The PDK used here is IHP SG13G2 with a modified .lib file: the timing, capacitance and power values were changed, while the .lef, .gds and wire RC files are unchanged. All results below are for the modified .lib, and differ from what the original PDK gives.

<file path="config.mk">
export PLATFORM = ihp-sg13g2
export DESIGN_NAME = reset_sequencer_flat
export DESIGN_NICKNAME = d
export VERILOG_FILES = /design/src/rtl/reset_sequencer_if.sv /design/src/rtl/reset_sequencer.sv /design/src/flat_wrapper.sv
export SDC_FILE = /design/constraint.sdc
export NUM_CORES = 1
export LEC_CHECK = 0
export BUFFER_PORTS_ARGS = -buffer_cell sg13g2_buf_4
export CAP_MARGIN = 40
export CORE_MARGIN = 25
export CORE_UTILIZATION = 35
export CTS_CLUSTER_SIZE = 7
export DETAILED_ROUTE_END_ITERATION = 12
export GPL_ROUTABILITY_DRIVEN = 0
export LIB_FILES = /design/modified/sg13g2_stdcell_typ_1p20V_25C.lib
export SYNTH_ARGS = -nofsm -noshare
export SYNTH_HDL_FRONTEND = slang
export SYNTH_SLANG_ARGS = --single-unit
export TNS_END_PERCENT = 10
</file>
<file path="constraint.sdc">
create_clock -name clk_in -period 1.96 [get_ports clk_in]
set_clock_uncertainty 0.05 [all_clocks]
set_input_delay 0.196 -clock clk_in [delete_from_list [all_inputs] [get_ports clk_in]]
set_output_delay 0.196 -clock clk_in [all_outputs]
set_load 0.01 [all_outputs]
</file>
<file path="src/rtl/reset_sequencer_if.sv">
// Board-side signal bundle of the Raven68k reset sequencer.
// The master modport is the sequencer; the slave modport is the board/CPU side.
interface reset_sequencer_if;
    logic       btn_n;
    logic       cpu_rst_io_n;
    logic [1:0] cfg_div;
    logic       clk_run;
    logic [1:0] clk_div;
    logic       cpu_reset_n;
    logic       cpu_halt_n;
    logic       periph_reset_n;

    modport master (
        input  btn_n, cpu_rst_io_n, cfg_div,
        output clk_run, clk_div, cpu_reset_n, cpu_halt_n, periph_reset_n
    );

    modport slave (
        output btn_n, cpu_rst_io_n, cfg_div,
        input  clk_run, clk_div, cpu_reset_n, cpu_halt_n, periph_reset_n
    );
endinterface

</file>
<file path="src/rtl/reset_sequencer.sv">
// Power-on / push-button reset controller for the Raven68k: sequences the clock
// divider start-up, holds the 68000 in RESET/HALT, and debounces the front-panel button.
module reset_sequencer #(
    parameter int CLK_WAIT_CYC = 16,
    parameter int POR_CYC      = 1000000,
    parameter int WARM_CYC     = 2000,
    parameter int DEB_CYC      = 8,
    parameter int CNT_W        = 20
) (
    input  logic              clk_in,
    input  logic              reset,
    reset_sequencer_if.master bus
);

    typedef enum logic [2:0] {
        IDLE    = 3'd0,
        CLKWAIT = 3'd1,
        HOLD    = 3'd2,
        RUN     = 3'd3,
        BTN     = 3'd4
    } state_t;

    localparam logic [CNT_W-1:0] CNT_ZERO    = '0;
    localparam logic [CNT_W-1:0] CNT_ONE     = CNT_W'(1);
    localparam logic [CNT_W-1:0] CLK_WAIT_LD = CNT_W'(CLK_WAIT_CYC - 1);
    localparam logic [CNT_W-1:0] POR_LD      = CNT_W'(POR_CYC - 1);
    localparam logic [CNT_W-1:0] WARM_LD     = CNT_W'(WARM_CYC - 1);
    localparam logic [CNT_W-1:0] DEB_LAST    = CNT_W'(DEB_CYC - 1);

    state_t           state_q, state_d;
    logic [CNT_W-1:0] cnt_q, cnt_d;
    logic [1:0]       btnSync_q;
    logic [1:0]       rstIoSync_q;
    logic             debLevel_q, debLevel_d;
    logic [CNT_W-1:0] debCnt_q, debCnt_d;
    logic [1:0]       clkDiv_q, clkDiv_d;
    logic             clkRun_q;
    logic             cpuResetN_q;
    logic             cpuHaltN_q;
    logic             periphResetN_q;

    always_ff @(posedge clk_in or negedge reset) begin
        if (!reset) begin
            btnSync_q   <= 2'b11;
            rstIoSync_q <= 2'b11;
        end else begin
            btnSync_q   <= {btnSync_q[0], bus.btn_n};
            rstIoSync_q <= {rstIoSync_q[0], bus.cpu_rst_io_n};
        end
    end

    // The level flips on the edge that counts the DEB_CYC-th consecutive differing sample.
    always_comb begin
        debLevel_d = debLevel_q;
        debCnt_d   = CNT_ZERO;
        if (btnSync_q[1] != debLevel_q) begin
            if (debCnt_q == DEB_LAST) begin
                debLevel_d = ~debLevel_q;
            end else begin
                debCnt_d = debCnt_q + CNT_ONE;
            end
        end
    end

    always_ff @(posedge clk_in or negedge reset) begin
        if (!reset) begin
            debLevel_q <= 1'b1;
            debCnt_q   <= CNT_ZERO;
        end else begin
            debLevel_q <= debLevel_d;
            debCnt_q   <= debCnt_d;
        end
    end

    always_comb begin
        state_d  = state_q;
        cnt_d    = cnt_q;
        clkDiv_d = clkDiv_q;
        case (state_q)
            IDLE: begin
                state_d  = CLKWAIT;
                cnt_d    = CLK_WAIT_LD;
                clkDiv_d = bus.cfg_div;
            end
            CLKWAIT: begin
                if (cnt_q == CNT_ZERO) begin
                    state_d = HOLD;
                    cnt_d   = POR_LD;
                end else begin
                    cnt_d = cnt_q - CNT_ONE;
                end
            end
            HOLD: begin
                if (cnt_q == CNT_ZERO) begin
                    state_d = RUN;
                end else begin
                    cnt_d = cnt_q - CNT_ONE;
                end
            end
            RUN: begin
                if (!debLevel_q) begin
                    state_d  = BTN;
                    clkDiv_d = bus.cfg_div;
                end
            end
            BTN: begin
                if (debLevel_q) begin
                    state_d = HOLD;
                    cnt_d   = WARM_LD;
                end
            end
            default: begin
                state_d = IDLE;
                cnt_d   = CNT_ZERO;
            end
        endcase
    end

    // Outputs are registered from the next state so they change with the state itself.
    always_ff @(posedge clk_in or negedge reset) begin
        if (!reset) begin
            state_q        <= IDLE;
            cnt_q          <= CNT_ZERO;
            clkDiv_q       <= 2'b00;
            clkRun_q       <= 1'b0;
            cpuResetN_q    <= 1'b0;
            cpuHaltN_q     <= 1'b0;
            periphResetN_q <= 1'b0;
        end else begin
            state_q        <= state_d;
            cnt_q          <= cnt_d;
            clkDiv_q       <= clkDiv_d;
            clkRun_q       <= (state_d != IDLE);
            cpuResetN_q    <= (state_d == RUN);
            cpuHaltN_q     <= (state_d == RUN);
            periphResetN_q <= (state_d == RUN) && rstIoSync_q[1];
        end
    end

    assign bus.clk_run        = clkRun_q;
    assign bus.clk_div        = clkDiv_q;
    assign bus.cpu_reset_n    = cpuResetN_q;
    assign bus.cpu_halt_n     = cpuHaltN_q;
    assign bus.periph_reset_n = periphResetN_q;

endmodule
</file>
<file path="src/flat_wrapper.sv">
// flat-port wrapper written by rule: the top's interface ports become plain ports
module reset_sequencer_flat 
#(
    parameter int CLK_WAIT_CYC = 16,
    parameter int POR_CYC      = 1000000,
    parameter int WARM_CYC     = 2000,
    parameter int DEB_CYC      = 8,
    parameter int CNT_W        = 20
)
  (clk_in, reset, bus_btn_n, bus_cpu_rst_io_n, bus_cfg_div, bus_clk_run, bus_clk_div, bus_cpu_reset_n, bus_cpu_halt_n, bus_periph_reset_n);
  reset_sequencer_if bus_i ();
  input  logic clk_in;
  input  logic reset;
  input wire logic [$bits(bus_i.btn_n)-1:0] bus_btn_n;
  input wire logic [$bits(bus_i.cpu_rst_io_n)-1:0] bus_cpu_rst_io_n;
  input wire logic [$bits(bus_i.cfg_div)-1:0] bus_cfg_div;
  output wire logic [$bits(bus_i.clk_run)-1:0] bus_clk_run;
  output wire logic [$bits(bus_i.clk_div)-1:0] bus_clk_div;
  output wire logic [$bits(bus_i.cpu_reset_n)-1:0] bus_cpu_reset_n;
  output wire logic [$bits(bus_i.cpu_halt_n)-1:0] bus_cpu_halt_n;
  output wire logic [$bits(bus_i.periph_reset_n)-1:0] bus_periph_reset_n;
  assign bus_i.btn_n = bus_btn_n;
  assign bus_i.cpu_rst_io_n = bus_cpu_rst_io_n;
  assign bus_i.cfg_div = bus_cfg_div;
  assign bus_clk_run = bus_i.clk_run;
  assign bus_clk_div = bus_i.clk_div;
  assign bus_cpu_reset_n = bus_i.cpu_reset_n;
  assign bus_cpu_halt_n = bus_i.cpu_halt_n;
  assign bus_periph_reset_n = bus_i.periph_reset_n;
  reset_sequencer #(.CLK_WAIT_CYC(CLK_WAIT_CYC), .POR_CYC(POR_CYC), .WARM_CYC(WARM_CYC), .DEB_CYC(DEB_CYC), .CNT_W(CNT_W)) u_core (.clk_in(clk_in), .reset(reset), .bus(bus_i));
endmodule
</file>
<file path="ihp-sg13g2_excerpts/config.mk">
# Excerpt of ihp-sg13g2/config.mk
# A value set with ?= is a default, which the design's own settings replace.
export DONT_USE_CELLS += \
sg13g2_lgcp_1 \
sg13g2_sighold \
sg13g2_slgcp_1 \
sg13g2_dfrbp_2
export IO_PLACER_V ?= Metal2
export IO_PLACER_H ?= Metal3
export MIN_ROUTING_LAYER    ?= Metal2
export MAX_ROUTING_LAYER    ?= Metal5
</file>
<file path="ihp-sg13g2_excerpts/tech.lef">
# Excerpt of ihp-sg13g2/lef/sg13g2_tech.lef
LAYER Metal1
  TYPE ROUTING ;
  DIRECTION HORIZONTAL ;
  PITCH 0.42 ;
  WIDTH 0.16 ;
END Metal1
LAYER Metal2
  TYPE ROUTING ;
  DIRECTION VERTICAL ;
  PITCH 0.48 ;
  WIDTH 0.20 ;
END Metal2
LAYER Metal3
  TYPE ROUTING ;
  DIRECTION HORIZONTAL ;
  PITCH 0.42 ;
  WIDTH 0.20 ;
END Metal3
LAYER Metal4
  TYPE ROUTING ;
  DIRECTION VERTICAL ;
  PITCH 0.48 ;
  WIDTH 0.20 ;
END Metal4
LAYER Metal5
  TYPE ROUTING ;
  DIRECTION HORIZONTAL ;
  PITCH 0.42 ;
  WIDTH 0.20 ;
END Metal5
# Excerpt of ihp-sg13g2/lef/sg13g2_stdcell.lef
SITE CoreSite
  CLASS CORE ;
  SIZE 0.48 BY 3.78 ;
END CoreSite
</file>
<file path="ihp-sg13g2_excerpts/setRC.tcl">
# Excerpt of ihp-sg13g2/setRC.tcl
# Resistance in kohm and capacitance in pF, per um of wire. Final timing uses extracted values instead.
set_layer_rc -layer Metal2 -resistance 2.53519E-03 -capacitance 1.69121E-04
set_layer_rc -layer Metal3 -resistance 1.54329E-03 -capacitance 1.82832E-04
set_layer_rc -layer Metal4 -resistance 6.31424E-04 -capacitance 1.66454E-04
set_layer_rc -layer Metal5 -resistance 6.84051E-04 -capacitance 8.57431E-05
set_wire_rc -signal -resistance 2.07259E-03 -capacitance 1.73072E-04
set_wire_rc -clock -resistance 2.48603E-03 -capacitance 1.44812E-04
</file>
<file path="ihp-sg13g2_excerpts/modified/cells.lib">
/* modified .lib (not the original values) */
/* Excerpt of the modified library that the flow read. It holds, for a selection of cell families,
   the type with the most total area after synthesis of the first run. Some cells of the worst setup
   path after layout of the first run are included. Delay tables are given for some arcs of that
   path, cut to the rows and columns near its slews and loads. Further tables are examples, with
   their first few index points only. Other cells, attributes and tables are omitted. */
/* /design/modified/sg13g2_stdcell_typ_1p20V_25C.lib (modified) */
library (sg13g2_stdcell_typ_1p20V_25C) {
  delay_model : table_lookup;
  capacitive_load_unit (1,pf);
  leakage_power_unit : "1pW";
  time_unit : "1ns";
  voltage_unit : "1V";
  nom_voltage : 1.2;
  power_lut_template (POWER_7x7ds1) {
    variable_1 : input_transition_time;
    variable_2 : total_output_net_capacitance;
  }
  lu_table_template (TIMING_DELAY_7x7ds1) {
    variable_1 : input_net_transition;
    variable_2 : total_output_net_capacitance;
  }
  power_lut_template (passive_POWER_7x1ds1) {
    variable_1 : input_transition_time;
  }
  cell (sg13g2_a21oi_1) {
    area : 9.072;
    cell_leakage_power : 204.914;
    pin (Y) {
      direction : "output";
      function : "!((A1*A2)+B1)";
      timing () {
        related_pin : "A2";
        timing_sense : negative_unate;
        timing_type : combinational;
        cell_fall (TIMING_DELAY_7x7ds1) {
          index_1 ("0.0966, 0.174");
          index_2 ("0.001, 0.0234");
          values ( \
            "0.10081, 0.24406", \
            "0.127124, 0.289013" \
          );
        }
      }
    }
    pin (A1) {
      direction : "input";
      capacitance : 0.00340573;
    }
    pin (A2) {
      direction : "input";
      capacitance : 0.00344592;
    }
    pin (B1) {
      direction : "input";
      capacitance : 0.00325247;
    }
  }
  cell (sg13g2_and4_1) {
    area : 14.5152;
    cell_leakage_power : 352.429;
    pin (X) {
      direction : "output";
      function : "(A*B*C*D)";
      timing () {
        related_pin : "A";
        timing_sense : positive_unate;
        timing_type : combinational;
        cell_rise (TIMING_DELAY_7x7ds1) {
          index_1 ("0.0186, 0.0966");
          index_2 ("0.001, 0.0234");
          values ( \
            "0.128575, 0.222214", \
            "0.162562, 0.256977" \
          );
        }
      }
    }
    pin (A) {
      direction : "input";
      capacitance : 0.00253565;
    }
    pin (B) {
      direction : "input";
      capacitance : 0.0026705;
    }
    pin (C) {
      direction : "input";
      capacitance : 0.00266557;
    }
    pin (D) {
      direction : "input";
      capacitance : 0.00267409;
    }
  }
  cell (sg13g2_buf_1) {
    area : 7.2576;
    cell_leakage_power : 156.65;
    pin (X) {
      direction : "output";
      function : "A";
    }
    pin (A) {
      direction : "input";
      capacitance : 0.00303294;
    }
  }
  cell (sg13g2_buf_2) {
    area : 9.072;
    pin (X) {
      direction : "output";
      function : "A";
      timing () {
        related_pin : "A";
        timing_sense : positive_unate;
        timing_type : combinational;
        cell_rise (TIMING_DELAY_7x7ds1) {
          index_1 ("0.0186, 0.0966, 0.174");
          index_2 ("0.001, 0.0468, 0.078");
          values ( \
            "0.0723281, 0.162801, 0.219257", \
            "0.120626, 0.212493, 0.268888", \
            "0.151876, 0.245653, 0.302135" \
          );
        }
      }
    }
    pin (A) {
      direction : "input";
      capacitance : 0.00350981;
    }
  }
  cell (sg13g2_dfrbpq_1) {
    area : 48.9888;
    cell_leakage_power : 924.034;
    pin (Q) {
      direction : "output";
      function : "IQ";
      timing () {
        related_pin : "CLK";
        timing_sense : non_unate;
        timing_type : rising_edge;
        cell_fall (TIMING_DELAY_7x7ds1) {
          index_1 ("0.0186, 0.0966");
          index_2 ("0.0234, 0.039");
          values ( \
            "0.175659, 0.204734", \
            "0.207357, 0.236547" \
          );
        }
      }
    }
    pin (CLK) {
      direction : "input";
      capacitance : 0.0026312;
      internal_power () {
        rise_power (passive_POWER_7x1ds1) {
          index_1 ("0.0186, 0.0966, 0.174");
          values ( \
            "0.00850604, 0.00820859, 0.00822891" \
          );
        }
      }
    }
    pin (D) {
      direction : "input";
      capacitance : 0.00134864;
    }
    pin (RESET_B) {
      direction : "input";
      capacitance : 0.00483233;
    }
    ff (IQ,IQN) {
      clear : "RESET_B'";
      clocked_on : "CLK";
      next_state : "D";
    }
  }
  cell (sg13g2_inv_1) {
    area : 5.4432;
    cell_leakage_power : 85.6844;
    pin (Y) {
      direction : "output";
      function : "!(A)";
      timing () {
        related_pin : "A";
        timing_sense : negative_unate;
        timing_type : combinational;
        cell_rise (TIMING_DELAY_7x7ds1) {
          index_1 ("0.0186, 0.0966, 0.174");
          index_2 ("0.001, 0.0234, 0.039");
          values ( \
            "0.0265285, 0.109517, 0.165297", \
            "0.0513851, 0.164319, 0.222321", \
            "0.0638025, 0.207729, 0.272496" \
          );
        }
      }
    }
    pin (A) {
      direction : "input";
      capacitance : 0.00395708;
    }
  }
  cell (sg13g2_nand2_1) {
    area : 7.2576;
    cell_leakage_power : 126.743;
    pin (Y) {
      direction : "output";
      function : "!(A*B)";
    }
    pin (A) {
      direction : "input";
      capacitance : 0.00363627;
    }
    pin (B) {
      direction : "input";
      capacitance : 0.00375243;
    }
  }
  cell (sg13g2_nand2b_1) {
    area : 9.072;
    pin (Y) {
      direction : "output";
      function : "!(!A_N*B)";
      timing () {
        related_pin : "A_N";
        timing_sense : positive_unate;
        timing_type : combinational;
        cell_fall (TIMING_DELAY_7x7ds1) {
          index_1 ("0.0966, 0.174, 0.3294");
          index_2 ("0.001, 0.0234");
          values ( \
            "0.0929609, 0.187657", \
            "0.112543, 0.207531", \
            "0.139798, 0.235858" \
          );
        }
      }
    }
    pin (A_N) {
      direction : "input";
      capacitance : 0.00282515;
    }
    pin (B) {
      direction : "input";
      capacitance : 0.00381197;
    }
  }
  cell (sg13g2_nor2_1) {
    area : 7.2576;
    cell_leakage_power : 161.701;
    pin (Y) {
      direction : "output";
      function : "!(A+B)";
      internal_power () {
        related_pin : "B";
        rise_power (POWER_7x7ds1) {
          index_1 ("0.0186, 0.0966, 0.174");
          index_2 ("0.001, 0.0234, 0.039");
          values ( \
            "0.00283408, 0.00336417, 0.00336735", \
            "0.00272824, 0.0030428, 0.00308786", \
            "0.00292375, 0.00301473, 0.00303889" \
          );
        }
      }
    }
    pin (A) {
      direction : "input";
      capacitance : 0.00310149;
    }
    pin (B) {
      direction : "input";
      capacitance : 0.00297744;
    }
  }
  cell (sg13g2_nor3_2) {
    area : 16.3296;
    pin (Y) {
      direction : "output";
      function : "!(A+B+C)";
      timing () {
        related_pin : "B";
        timing_sense : negative_unate;
        timing_type : combinational;
        cell_rise (TIMING_DELAY_7x7ds1) {
          index_1 ("0.0186, 0.0966, 0.174");
          index_2 ("0.001, 0.0468");
          values ( \
            "0.0925174, 0.385235", \
            "0.127618, 0.426838", \
            "0.148441, 0.464285" \
          );
        }
      }
    }
    pin (A) {
      direction : "input";
      capacitance : 0.00587488;
    }
    pin (B) {
      direction : "input";
      capacitance : 0.00586684;
    }
    pin (C) {
      direction : "input";
      capacitance : 0.00568329;
    }
  }
  cell (sg13g2_o21ai_1) {
    area : 9.072;
    cell_leakage_power : 333.063;
    pin (Y) {
      direction : "output";
      function : "!((A1+A2)*B1)";
      timing () {
        related_pin : "A2";
        timing_sense : negative_unate;
        timing_type : combinational;
        cell_rise (TIMING_DELAY_7x7ds1) {
          index_1 ("0.174, 0.3294");
          index_2 ("0.001, 0.0234, 0.039");
          values ( \
            "0.151959, 0.401513, 0.55294", \
            "0.193656, 0.492089, 0.652439" \
          );
        }
      }
      internal_power () {
        related_pin : "B1";
        rise_power (POWER_7x7ds1) {
          index_1 ("0.0186, 0.0966");
          index_2 ("0.001, 0.0234, 0.039");
          values ( \
            "0.00163983, 0.00213711, 0.00212973", \
            "0.00149133, 0.00190857, 0.0019463" \
          );
        }
      }
    }
    pin (A1) {
      direction : "input";
      capacitance : 0.00310183;
    }
    pin (A2) {
      direction : "input";
      capacitance : 0.00307335;
    }
    pin (B1) {
      direction : "input";
      capacitance : 0.00295286;
    }
  }
  cell (sg13g2_or2_1) {
    area : 9.072;
    cell_leakage_power : 256.216;
    pin (X) {
      direction : "output";
      function : "(A+B)";
      timing () {
        related_pin : "A";
        timing_sense : positive_unate;
        timing_type : combinational;
        cell_rise (TIMING_DELAY_7x7ds1) {
          index_1 ("0.0186, 0.0966, 0.174");
          index_2 ("0.001, 0.0234, 0.039");
          values ( \
            "0.0721494, 0.156596, 0.212191", \
            "0.119719, 0.204836, 0.260498", \
            "0.150396, 0.236626, 0.292236" \
          );
        }
      }
    }
    pin (A) {
      direction : "input";
      capacitance : 0.00345625;
    }
    pin (B) {
      direction : "input";
      capacitance : 0.00321597;
    }
  }
  cell (sg13g2_xor2_1) {
    area : 14.5152;
    cell_leakage_power : 378.875;
    pin (X) {
      direction : "output";
      function : "(A^B)";
      timing () {
        related_pin : "A";
        timing_sense : non_unate;
        timing_type : combinational;
        cell_rise (TIMING_DELAY_7x7ds1) {
          index_1 ("0.0186, 0.0966, 0.174");
          index_2 ("0.001, 0.0234");
          values ( \
            "0.046981, 0.152534", \
            "0.0698717, 0.179014", \
            "0.08388, 0.201304" \
          );
        }
      }
    }
    pin (A) {
      direction : "input";
      capacitance : 0.00787102;
    }
    pin (B) {
      direction : "input";
      capacitance : 0.00703579;
    }
  }
}
</file>
# results with the modified .lib
# Use of the excerpt's cells after synthesis of the first run
# synth_cells_by_type
cell_type	n	total_area_um2
dfrbpq_1	53	2596.4
nor2_1	37	268.5
o21ai_1	27	244.9
a21oi_1	21	190.5
xor2_1	13	188.7
nand2_1	21	152.4
nand2b_1	11	99.8
inv_1	14	76.2
and4_1	5	72.6
buf_1	8	58.1
or2_1	4	36.3
nor3_2	2	32.7
buf_2	1	9.1
other types (17)	78	856.1
all cells	295	4882.2

# Worst setup path after layout of the first run, arc by arc
# Loads are pin plus wire capacitance. Wire resistance can move a delay away from a plain table lookup.
# layout_launch
kind	reg2reg
launch_clock_arrival_ns	0.3266
# layout_arcs
cell_type	pins	edge_in_out	wire_delay_in_ns	input_transition_ns	fanout	output_load_pF	arc_delay_ns
dfrbpq_1	CLK to Q	rise to fall	0.0000	0.0601	6	0.0271	0.1992
nor3_2	B to Y	fall to rise	0.0003	0.0745	2	0.0134	0.1984
buf_2	A to X	rise to rise	0.0001	0.1701	5	0.0240	0.1973
nand4_1	C to Y	rise to fall	0.0002	0.0806	2	0.0139	0.1999
buf_1	A to X	fall to fall	0.0002	0.1836	6	0.0259	0.2204
nand3b_1	A_N to Y	fall to fall	0.0003	0.1131	4	0.0177	0.2104
o21ai_1	A2 to Y	fall to rise	0.0001	0.2010	1	0.0047	0.2015
a21oi_1	A2 to Y	rise to fall	0.0000	0.1535	1	0.0036	0.1387
nand2b_1	A_N to Y	fall to fall	0.0000	0.0976	1	0.0038	0.1050
# layout_capture
arrival_time_ns	1.9987
required_time_ns	2.1458
path_slack_ns	0.1471

# results with the modified .lib
==> results of run 1 <==
[cell families (layout without fill, tap and decap cells)]
logic type / Yosys count / after routing / share of synthesized area (%)
AOI/OAI and AO/OA: 70 / 70 / 14.5
and+or+nand+nor: 130 / 130 / 23.8
DFF: 53 / 53 / 53.2
buffers and inverters: 23 / 71 / 2.94
xor gates and xnor gates: 19 / 19 / 5.65
[critical path: stages, from the launching register on]
cell and delay [ns]:
dfrbpq_1 0.20, nor3_2 0.20, buf_2 0.20, nand4_1 0.20, buf_1 0.22, nand3b_1 0.21
o21ai_1 0.20, a21oi_1 0.14, nand2b_1 0.11
[area by class of cell]
cell class / instances / share of cell area, %
multi-input cells: 219 / 39.8
inverters: 14 / 1.41
clock buffers: 12 / 2.82
repair buffers: 45 / 8.04
flip-flops and latches: 53 / 48.0
[power by group]
group / switching [W] / internal (W)
logic: 0.0000911 / 0.0000582
registers: 0.0000294 / 0.00112
clock network: 0.000229 / 0.000187
[sequential cells by signal, indices dropped and copies added, names as in the netlist, 2 cells and up]
| signal | count |
|---|---|
| u_core.cnt_q | 20 |
| u_core.bus.clk_div | 2 |
| u_core.rstIoSync_q | 2 |
| u_core.btnSync_q | 2 |
| u_core.debCnt_q | 20 |
| u_core.state_q | 3 |
[routing by layer]
metal	vias up	GRT usage (%)	share of wire [%]
Metal5	-	0	0
Metal4	0	0	1.8
Metal2	1030	9.93	55
Metal3	32	6.43	43
Metal1	1166	-	-
[path summary, 6_finish.rpt]
check / start / end
max in group asynchronous: reset / u_core.cnt_q[4]
max: u_core.cnt_q[0] / u_core.cnt_q[16]
max reg2reg: u_core.cnt_q[0] / u_core.cnt_q[16]
min in group asynchronous: reset / u_core.debCnt_q[0]
min reg2reg: u_core.btnSync_q[0] / u_core.btnSync_q[1]
min: bus_cfg_div[0] / u_core.bus.clk_div[0]
[cell usage after synthesis, types with 2 or more instances]
master    instances
a21o_1           11
a21oi_1          21
a221oi_1          2
a22oi_1           8
and2_1            7
and4_1            5
buf_1             8
dfrbpq_1         53
inv_1            14
nand2_1          21
nand2b_1         11
nand3_1          12
nand4_1           4
nor2_1           37
nor2b_1           5
nor3_1            8
nor3_2            2
nor4_1            8
o21ai_1          27
or2_1             4
xnor2_1           6
xor2_1           13
[what timing repair did]
action	in CTS	in global routing
hold buffers	2	1
gates resized for setup	0	2
hold endpoints to repair	2	3
setup endpoints to repair	0	1
[per-stage QoR]
stage | setup WS (ns) | utilization [%] | cell area, um2
CTS | 0.135 | 40.4 | 5390
global placement | 0.217 | 39.0 | 5200
floorplan | 0.0946 | - | 4880
finish | 0.147 | 40.6 | 5410
global route | 0.0272 | 40.6 | 5410
detailed placement | 0.158 | 39.0 | 5200
==> key figures, run 1 <==
STA
  • Slew margin rel.: 83.9%
  • Final setup TNS: 0 ns
  • Slew of the pin with the lowest slew margin: 0.402 ns
  • Fin. Hold Viols: 0
  • Hold WS: 0.108 ns
  • RSZ-0062 raised after global routing: false
  • Final max-slew violation count: 0
  • Max-fanout violation count: 0
  • Setup violations, final: 0
  • Final Critical Period: 1.81 ns
  • Final worst path period share: 92.5%
  • FMAX: 0.552 GHz

Floorplanning
  • I/O pin count: 12
  • Core box area: 13300 um2
  • Rows: 30
  • Starting Density: 36.6%
  • DIE HEIGHT: 168 um
  • Tap cells: 0
  • Die width: 168 um
  • Die area: 28300 um2

Yosys
  • Post-synthesis cell type count: 30
  • #FFs+latches synth: 53
  • Syn_nets: 301
  • Synthesized area per cell: 16.6 um2
  • Seq/Total Area, Yosys: 53.2%
  • Post-synth top area cell: dfrbpq_1
  • Top cell type's share of synthesized area: 53.2%
  • Post-Synthesis Cells: 295
  • Ys Warns: 1
  • Post-synth top flop: dfrbpq_1
  • Synthesized area: 4880 um2
  • Largest cells by area after synthesis: dfrbpq_1 (53%), nor2_1 (5.5%), o21ai_1 (5.0%), a21oi_1 (3.9%), xor2_1 (3.9%)

GRT
  • GRT Residual Overflow: 0
  • Vias in the first global route: 2286
  • First-pass GRT wire length: 13.4 mm
  • Initial antenna violation count: 0
  • Largest net degree at the start of global routing: 9
  • GRT Util Overall: 4.00%

Detailed routing
  • Routed vias: 2228
  • Antenna viol nets, final: 0
  • Routed len/inst: 23.2 um
  • DR WL Metal3: 3.46 mm
  • Drt drc: 0
  • Via density per instance: 6.50
  • DR iter-0 viols: 113
  • DRT Wirelength: 7.97 mm
  • Metal2 wire length: 4.36 mm
  • Metal4 wire length: 145 um
  • First-pass detailed-route iteration total: 4

Clock tree
  • Num CTS Buffers: 9
  • TritonCTS clock tree: done
  • Skew-Pair Late Insertion Delay: 0.33 ns
  • H-tree Lvls: 3
  • Clock buffer depth: 2
  • Root Buffer: buf_4
  • Postcts setup bufs: 0
  • Clock sinks: 53
  • Clock-pin slew on the worst setup and hold paths: 0.06 ns

Final layout
  • Area of the multi-input gates: 2150 um2
  • Fill cell count: 832
  • Nets@finish: 348
  • Most frequent cells in the layout: dfrbpq_1 (53), nor2_1 (37), buf_1 (33), o21ai_1 (27)
  • Commonest non-fill, non-tap cell in the layout: dfrbpq_1
  • Layout Cells excl Fill: 343
  • N_diodes: 0
  • Sequential Area: 2600 um2
  • Share of post-route cells with drive strength above 1: 8.16%
  • Area grow syn2layout: 10.9%

Worst setup path
  • WP data arrival: 2.00 ns
  • FF-to-FF path depth: 8
  • Critical path launch point type: register
  • Worst setup path class: reg2reg
  • CP required: 2.15 ns
  • Max FO, Critical Path: 6
  • Crit path capture type: register
  • Reg-to-reg setup timing slack: 0.15 ns

Status
  • Status: complete, no violations

Placement
  • Post-DP HPWL: 6.04 mm
  • # port buffers: 11
  • Placed Instances: 328

Pwr
  • Total Power: 0.00172 W
  • Peak ir drop on the vdd network: 4160 uV
  • Power per cell area: 318 nW/um2
  • P_leak: 761 nW

Run
  • Max cap viols: 0

Hold path
  • Hold Path Class: in2reg
  • Hold path depth: 3
Note: power is estimated with default switching activity, not from simulation.
==> run 2: changes to the inputs <==
CORE_ASPECT_RATIO = 1.1   (was not set)
# results with the modified .lib
==> run 2 against run 1 <==
Against the previous run:
- sequential power hardly changed
- register-to-register slack about the same
- die area barely moved
- first-iteration DRC count up 33%
- non-clock buffer count fell by 6
- critical path depth unchanged
==> key figures, run 2 (synthesis gave the netlist of run 1 again) <==
Floorplanning
  • Die width: 163 um (was 168 um)
  • Core box area: 13500 um2 (was 13300 um2)
  • Starting Density: 36.1% (was 36.6%)
  • Die area: 28300 um2 (about the same)
  • DIE HEIGHT: 174 um (was 168 um)
  • I/O pin count: 12 (unchanged)
  • Rows: 32 (was 30)
  • Tap cells: 0 (unchanged)

Worst setup path
  • Crit path capture type: register (unchanged)
  • Reg2Reg Launch Point: u_core.cnt_q[0] (unchanged)
  • Max FO, Critical Path: 6 (unchanged)
  • FF-to-FF path depth: 8 (unchanged)
  • Critical Path Slowest Stage Cell: buf_1 (unchanged)
  • Buffers & Inverters on Critical Path: 2 (unchanged)
  • Crit-path most repeated cell: buf_1
  • Crit-path cells: nor3_2 > buf_1 > nand4_1 > buf_1 > nand3b_1 > o21ai_1 > a21oi_1 > nand2b_1 (was nor3_2 > buf_2 > nand4_1 > buf_1 > nand3b_1 > o21ai_1 > a21oi_1 > nand2b_1)
  • Critical path's largest stage delay: 0.22 ns (about the same)
  • WP data arrival: 2.01 ns (was 2.00 ns)
  • Critical path launch point type: register (unchanged)
  • Worst setup path class: reg2reg (unchanged)
  • Crit path max-delay family: simple AND/OR/NAND/NOR gates (unchanged)
  • Reg-to-reg endpoint: u_core.cnt_q[16] (unchanged)
  • Reg-to-reg setup timing slack: 0.14 ns (was 0.15 ns)
  • CP required: 2.15 ns (about the same)

Final layout
  • Nets@finish: 342 (was 348)
  • N_diodes: 0 (unchanged)
  • Commonest non-fill, non-tap cell in the layout: dfrbpq_1 (unchanged)
  • Share of post-route cells with drive strength above 1: 8.90% (was 8.16%)
  • Layout Cells excl Fill: 337 (was 343)
  • Area grow syn2layout: 9.88% (was 10.9%)
  • Fill cell count: 851 (was 832)
  • Largest regs: u_core.cnt_q: 20 flops, u_core.debCnt_q: 20 flops, u_core.state_q: 3 flops (unchanged)
  • Most frequent cells in the layout: dfrbpq_1 (53), nor2_1 (37), o21ai_1 (27), buf_1 (26) (was dfrbpq_1 (53), nor2_1 (37), buf_1 (33), o21ai_1 (27))

STA
  • Final setup TNS: 0 ns (unchanged)
  • Slew margin rel.: 82.8% (was 83.9%)
  • Max-fanout violation count: 0 (unchanged)
  • Final worst path period share: 93.0% (was 92.5%)
  • Fin. Hold Viols: 0 (unchanged)
  • Slew of the pin with the lowest slew margin: 0.431 ns (was 0.402 ns)
  • RSZ-0062 raised after global routing: false (unchanged)
  • Worst setup margin: 0.138 ns (was 0.147 ns)
  • Setup violations, final: 0 (unchanged)
  • Final Critical Period: 1.82 ns (was 1.81 ns)
  • FMAX: 0.549 GHz (was 0.552 GHz)
  • Final max-slew violation count: 0 (unchanged)

Detailed routing
  • DR iter-0 viols: 150 (was 113)
  • Metal2 wire length: 4.35 mm (was 4.36 mm)
  • Top layer used by detailed routing: Metal4 (unchanged)
  • Antenna viol nets, final: 0 (unchanged)
  • Routed vias: 2179 (was 2228)
  • Routed len/inst: 23.2 um (about the same)
  • DR WL Metal3: 3.33 mm (was 3.46 mm)
  • Metal4 wire length: 131 um (was 145 um)
  • DRT Wirelength: 7.82 mm (was 7.97 mm)
  • Via density per instance: 6.47 (was 6.50)
  • First-pass detailed-route iteration total: 4 (unchanged)
  • Drt drc: 0 (unchanged)

Pwr
  • P_int: 0.00137 W (about the same)
  • Clk pwr share: 24.6% (was 24.2%)
  • P_leak: 778 nW (was 761 nW)
  • Peak ir drop on the vdd network: 2410 uV (was 4160 uV)
  • Share of total power in combinational logic: 8.8% (was 8.7%)
  • Proportion of power drawn by flip-flops and latches: 66.6% (was 67.1%)
  • Power per cell area: 321 nW/um2 (was 318 nW/um2)
  • Net switching power: 0.000357 W (was 0.000349 W)
  • Switching part of the total: 20.7% (was 20.3%)

Placement
  • DP Worst Slack: 0.176 ns (was 0.158 ns)
  • Placed Instances: 323 (was 328)
  • Post-DP HPWL: 5.85 mm (was 6.04 mm)
  • # port buffers: 11 (unchanged)

GRT
  • GRT Util Overall: 3.96% (was 4.00%)
  • GRT Residual Overflow: 0 (unchanged)
  • Largest net degree at the start of global routing: 9 (unchanged)
  • Vias in the first global route: 2257 (was 2286)
  • Initial antenna violation count: 0 (unchanged)
  • First-pass GRT wire length: 13.2 mm (was 13.4 mm)

Clock tree
  • H-tree Lvls: 3 (unchanged)
  • Clock-pin slew on the worst setup and hold paths: 0.07 ns (was 0.06 ns)
  • Skew-Pair Late Insertion Delay: 0.34 ns (was 0.33 ns)
  • Clock sinks: 53 (unchanged)
  • Clock buffer depth: 2 (unchanged)
  • TritonCTS clock tree: done (unchanged)
  • Root Buffer: buf_4 (unchanged)
  • Num CTS Buffers: 9 (unchanged)
  • Postcts setup bufs: 0 (unchanged)

Run
  • Max cap viols: 0 (unchanged)

Hold path
  • Hold Path Class: in2async (was in2reg)

Status
  • Status: complete, no violations (unchanged)
run 2: cell count changes in the layout (fill, tap and decap cells not counted):
cell           change
dlygate4sd3_1      -1
buf_1              -7
buf_2              +2
run 2: timing repair:
action                                 CTS  global route
gates resized for setup                  0             1
hold buffers                             2             0
setup endpoints to repair                0             1
endpoints found under the hold margin    2             0
run 2: per-layer routing:
layer	vias up	global-route usage [%]
Metal3	32	6.47
Metal4	0	0.0472
Metal1	1152	-
Metal5	-	0
Metal2	995	9.65
run 2: per-stage QoR:
| stage | power (W) | instance area [um2] | hold WS, ns | utilization [%] |
|---|---|---|---|---|
| floorplan | 0.00126 | 4880 | 0.103 | - |
| global placement | 0.00131 | 5170 | 0.104 | 38.2 |
| detailed placement | 0.00132 | 5170 | 0.104 | 38.2 |
| CTS | 0.00174 | 5350 | 0.0310 | 39.6 |
| global route | 0.00180 | 5370 | 0.00801 | 39.7 |
| finish | 0.00172 | 5370 | 0.0426 | 39.7 |
run 2: worst register-to-register path: stages, from the launching register on:
cell and delay (ns):
dfrbpq_1 0.21, nor3_2 0.19, buf_1 0.22, nand4_1 0.19, buf_1 0.21, nand3b_1 0.21, o21ai_1 0.21, a21oi_1 0.14
nand2b_1 0.10
run 2: power by group through the flow:
stage | combinational, W | clock, W | sequential (W)
final | 0.000151 | 0.000424 | 0.00115
after global routing | 0.000172 | 0.000473 | 0.00115
after floorplan | 0.0000823 | 0 | 0.00117
after CTS | 0.000152 | 0.000437 | 0.00115
after global placement | 0.000145 | 0 | 0.00117
after detailed placement | 0.000149 | 0 | 0.00117
run 2: area by class of cell:
class	instances	area (um2)	area share, %
multi-input combinational	219	2150	40.1
clock buffer	12	152	2.84
sequential	53	2600	48.4
inverter	14	76.2	1.42
timing repair buffer	39	386	7.20
run 2: worst max path at each step:
stage	from	endpoint	slack (ns)	cells past startpoint
finish	u_core.cnt_q[0]	u_core.cnt_q[16]	0.14	8
global route	u_core.cnt_q[7]	u_core.cnt_q[11]	0.02	7
CTS	u_core.cnt_q[0]	u_core.cnt_q[15]	0.15	7
detailed placement	u_core.cnt_q[0]	u_core.cnt_q[15]	0.18	7
global placement	u_core.cnt_q[0]	u_core.cnt_q[14]	0.17	7
floorplan	u_core.cnt_q[0]	u_core.cnt_q[15]	0.09	6
==> run 3: changes to the inputs <==
CORE_UTILIZATION = 39   (was 35)
# results with the modified .lib
==> run 3 against run 2 <==
Against the previous run:
- power is 0.76% lower
- register-to-register slack gained 0.02 ns
- non-clock buffer count grew 1
- core utilization increased by 5.0 points
- critical path depth stayed put
- final cell count increased by 0.30%
- fmax up 1.1%
- critical path type unchanged
- first-iteration DRC count up 43%
==> key figures, run 3 (synthesis gave the netlist of run 1 again) <==
GRT
  • GRT Util Overall: 4.26% (was 3.96%)
  • Initial antenna violation count: 0 (unchanged)
  • Vias in the first global route: 2208 (was 2257)
  • Largest net degree at the start of global routing: 9 (unchanged)
  • GRT Residual Overflow: 0 (unchanged)
  • First-pass GRT wire length: 13.1 mm (was 13.2 mm)

STA
  • Final setup TNS: 0 ns (unchanged)
  • Setup violations, final: 0 (unchanged)
  • Slew of the pin with the lowest slew margin: 0.393 ns (was 0.431 ns)
  • Final Critical Period: 1.80 ns (was 1.82 ns)
  • Hold WS: 0.108 ns (was 0.0426 ns)
  • Final worst path period share: 92.0% (was 93.0%)
  • Max-fanout violation count: 0 (unchanged)
  • Fin. Hold Viols: 0 (unchanged)
  • Final max-slew violation count: 0 (unchanged)
  • RSZ-0062 raised after global routing: false (unchanged)
  • FMAX: 0.555 GHz (was 0.549 GHz)
  • Slew margin rel.: 84.3% (was 82.8%)

Detailed routing
  • Via density per instance: 6.41 (was 6.47)
  • Drt drc: 0 (unchanged)
  • Antenna viol nets, final: 0 (unchanged)
  • DRT Wirelength: 7.81 mm (was 7.82 mm)
  • Routed len/inst: 23.1 um (was 23.2 um)
  • First-pass detailed-route iteration total: 4 (unchanged)
  • Routed vias: 2166 (was 2179)
  • DR iter-0 viols: 215 (was 150)

Floorplanning
  • Die area: 26200 um2 (was 28300 um2)
  • Core box area: 12000 um2 (was 13500 um2)
  • I/O pin count: 12 (unchanged)
  • Die width: 157 um (was 163 um)
  • Rows: 30 (was 32)
  • Starting Density: 40.6% (was 36.1%)
  • Tap cells: 0 (unchanged)
  • DIE HEIGHT: 167 um (was 174 um)

Final layout
  • N_diodes: 0 (unchanged)
  • Largest regs: u_core.cnt_q: 20 flops, u_core.debCnt_q: 20 flops, u_core.state_q: 3 flops (unchanged)
  • Most frequent cells in the layout: dfrbpq_1 (53), nor2_1 (37), buf_1 (30), o21ai_1 (27) (was dfrbpq_1 (53), nor2_1 (37), o21ai_1 (27), buf_1 (26))
  • Area grow syn2layout: 9.92% (was 9.88%)
  • Nets@finish: 343 (was 342)
  • Fill cell count: 720 (was 851)
  • Share of post-route cells with drive strength above 1: 7.99% (was 8.90%)
  • Commonest non-fill, non-tap cell in the layout: dfrbpq_1 (unchanged)

Clock tree
  • Root Buffer: buf_4 (unchanged)
  • Clock sinks: 53 (unchanged)
  • Clock buffer depth: 2 (unchanged)
  • TritonCTS clock tree: done (unchanged)
  • Clock-pin slew on the worst setup and hold paths: 0.06 ns (was 0.07 ns)
  • H-tree Lvls: 3 (unchanged)
  • Skew-Pair Late Insertion Delay: 0.33 ns (was 0.34 ns)
  • Num CTS Buffers: 9 (unchanged)
  • Postcts setup bufs: 0 (unchanged)

Pwr
  • Power per cell area: 319 nW/um2 (was 321 nW/um2)
  • P_leak: 651 nW (was 778 nW)
  • Peak ir drop on the vdd network: 2030 uV (was 2410 uV)

Worst setup path
  • CP required: 2.15 ns (about the same)
  • Worst setup path class: reg2reg (unchanged)
  • Max FO, Critical Path: 6 (unchanged)
  • Critical path launch point type: register (unchanged)
  • Crit path capture type: register (unchanged)
  • WP data arrival: 1.99 ns (was 2.01 ns)

Run
  • Max cap viols: 0 (unchanged)

Hold path
  • Hold Path Class: in2reg (was in2async)

Placement
  • Post-DP HPWL: 6.03 mm (was 5.85 mm)
  • # port buffers: 11 (unchanged)

Status
  • Status: complete, no violations (unchanged)
==> run 3: cell count changes in the layout (fill, tap and decap cells not counted) <==
cell / delta
buf_1: +4
buf_2: -3
==> run 3: repair_timing <==
| action | 4_1_cts | 5_1_grt |
|---|---|---|
| endpoints found under the setup margin | 0 | 3 |
| gates resized for setup | 0 | 1 |
| endpoints found under the hold margin | 2 | 0 |
| hold buffers | 2 | 0 |
==> run 3: power breakdown <==
part	internal [W]	switching [W]	total, W
clock network	0.000187	0.000226	0.000414
logic	0.0000535	0.0000942	0.000148
registers	0.00112	0.0000237	0.00115
total	0.00136	0.000344	0.00171
==> run 3: path summary, 6_finish.rpt <==
check / to / slack [ns] / cells past startpoint / start
worst max-delay path: u_core.cnt_q[16] / 0.16 / 8 / u_core.cnt_q[0]
worst min-delay path: u_core.bus.clk_div[1] / 0.11 / 3 / bus_cfg_div[1]
worst max register to register: u_core.cnt_q[16] / 0.16 / 8 / u_core.cnt_q[0]
worst min register to register: u_core.rstIoSync_q[1] / 0.12 / 0 / u_core.rstIoSync_q[0]
max in group asynchronous: u_core.bus.clk_div[0] / 1.23 / 3 / reset
min in group asynchronous: u_core.debCnt_q[17] / 0.25 / 2 / reset
==> run 3: cell type report <==
class	count	area [um2]	share of cell area, %
flip-flops and latches	53	2600	48.4
multi-input cells	219	2150	40.1
repair buffers	40	388	7.23
clock buffers	12	152	2.84
inverters	14	76.2	1.42
==> run 3: critical path, stage by stage (launching register included) <==
cell and delay [ns]:
dfrbpq_1 0.20, nor3_2 0.19, buf_1 0.21, nand4_1 0.19, buf_1 0.22, nand3b_1 0.22
o21ai_1 0.20, a21oi_1 0.14, nand2b_1 0.10
==> run 3: per-layer routing <==
layer	wire [um]	up-vias	track usage (%)
Metal1	-	1152	-
Metal2	4360	967	11.0
Metal3	3170	47	6.46
Metal4	282	0	0
Metal5	0	-	0
==> run 3: metrics by stage <==
stage	utilization [%]	worst slack, ns	cells	total power [W]	cell area [um2]
2_1_floorplan	-	0.0946	295	0.00126	4880
3_3_place_gp	43.0	0.0853	324	0.00131	5170
3_5_place_dp	43.0	0.0757	324	0.00132	5170
4_1_cts	44.5	0.0712	338	0.00173	5360
5_1_grt	44.6	0.00330	338	0.00179	5370
6_report	44.6	0.157	338	0.00171	5370
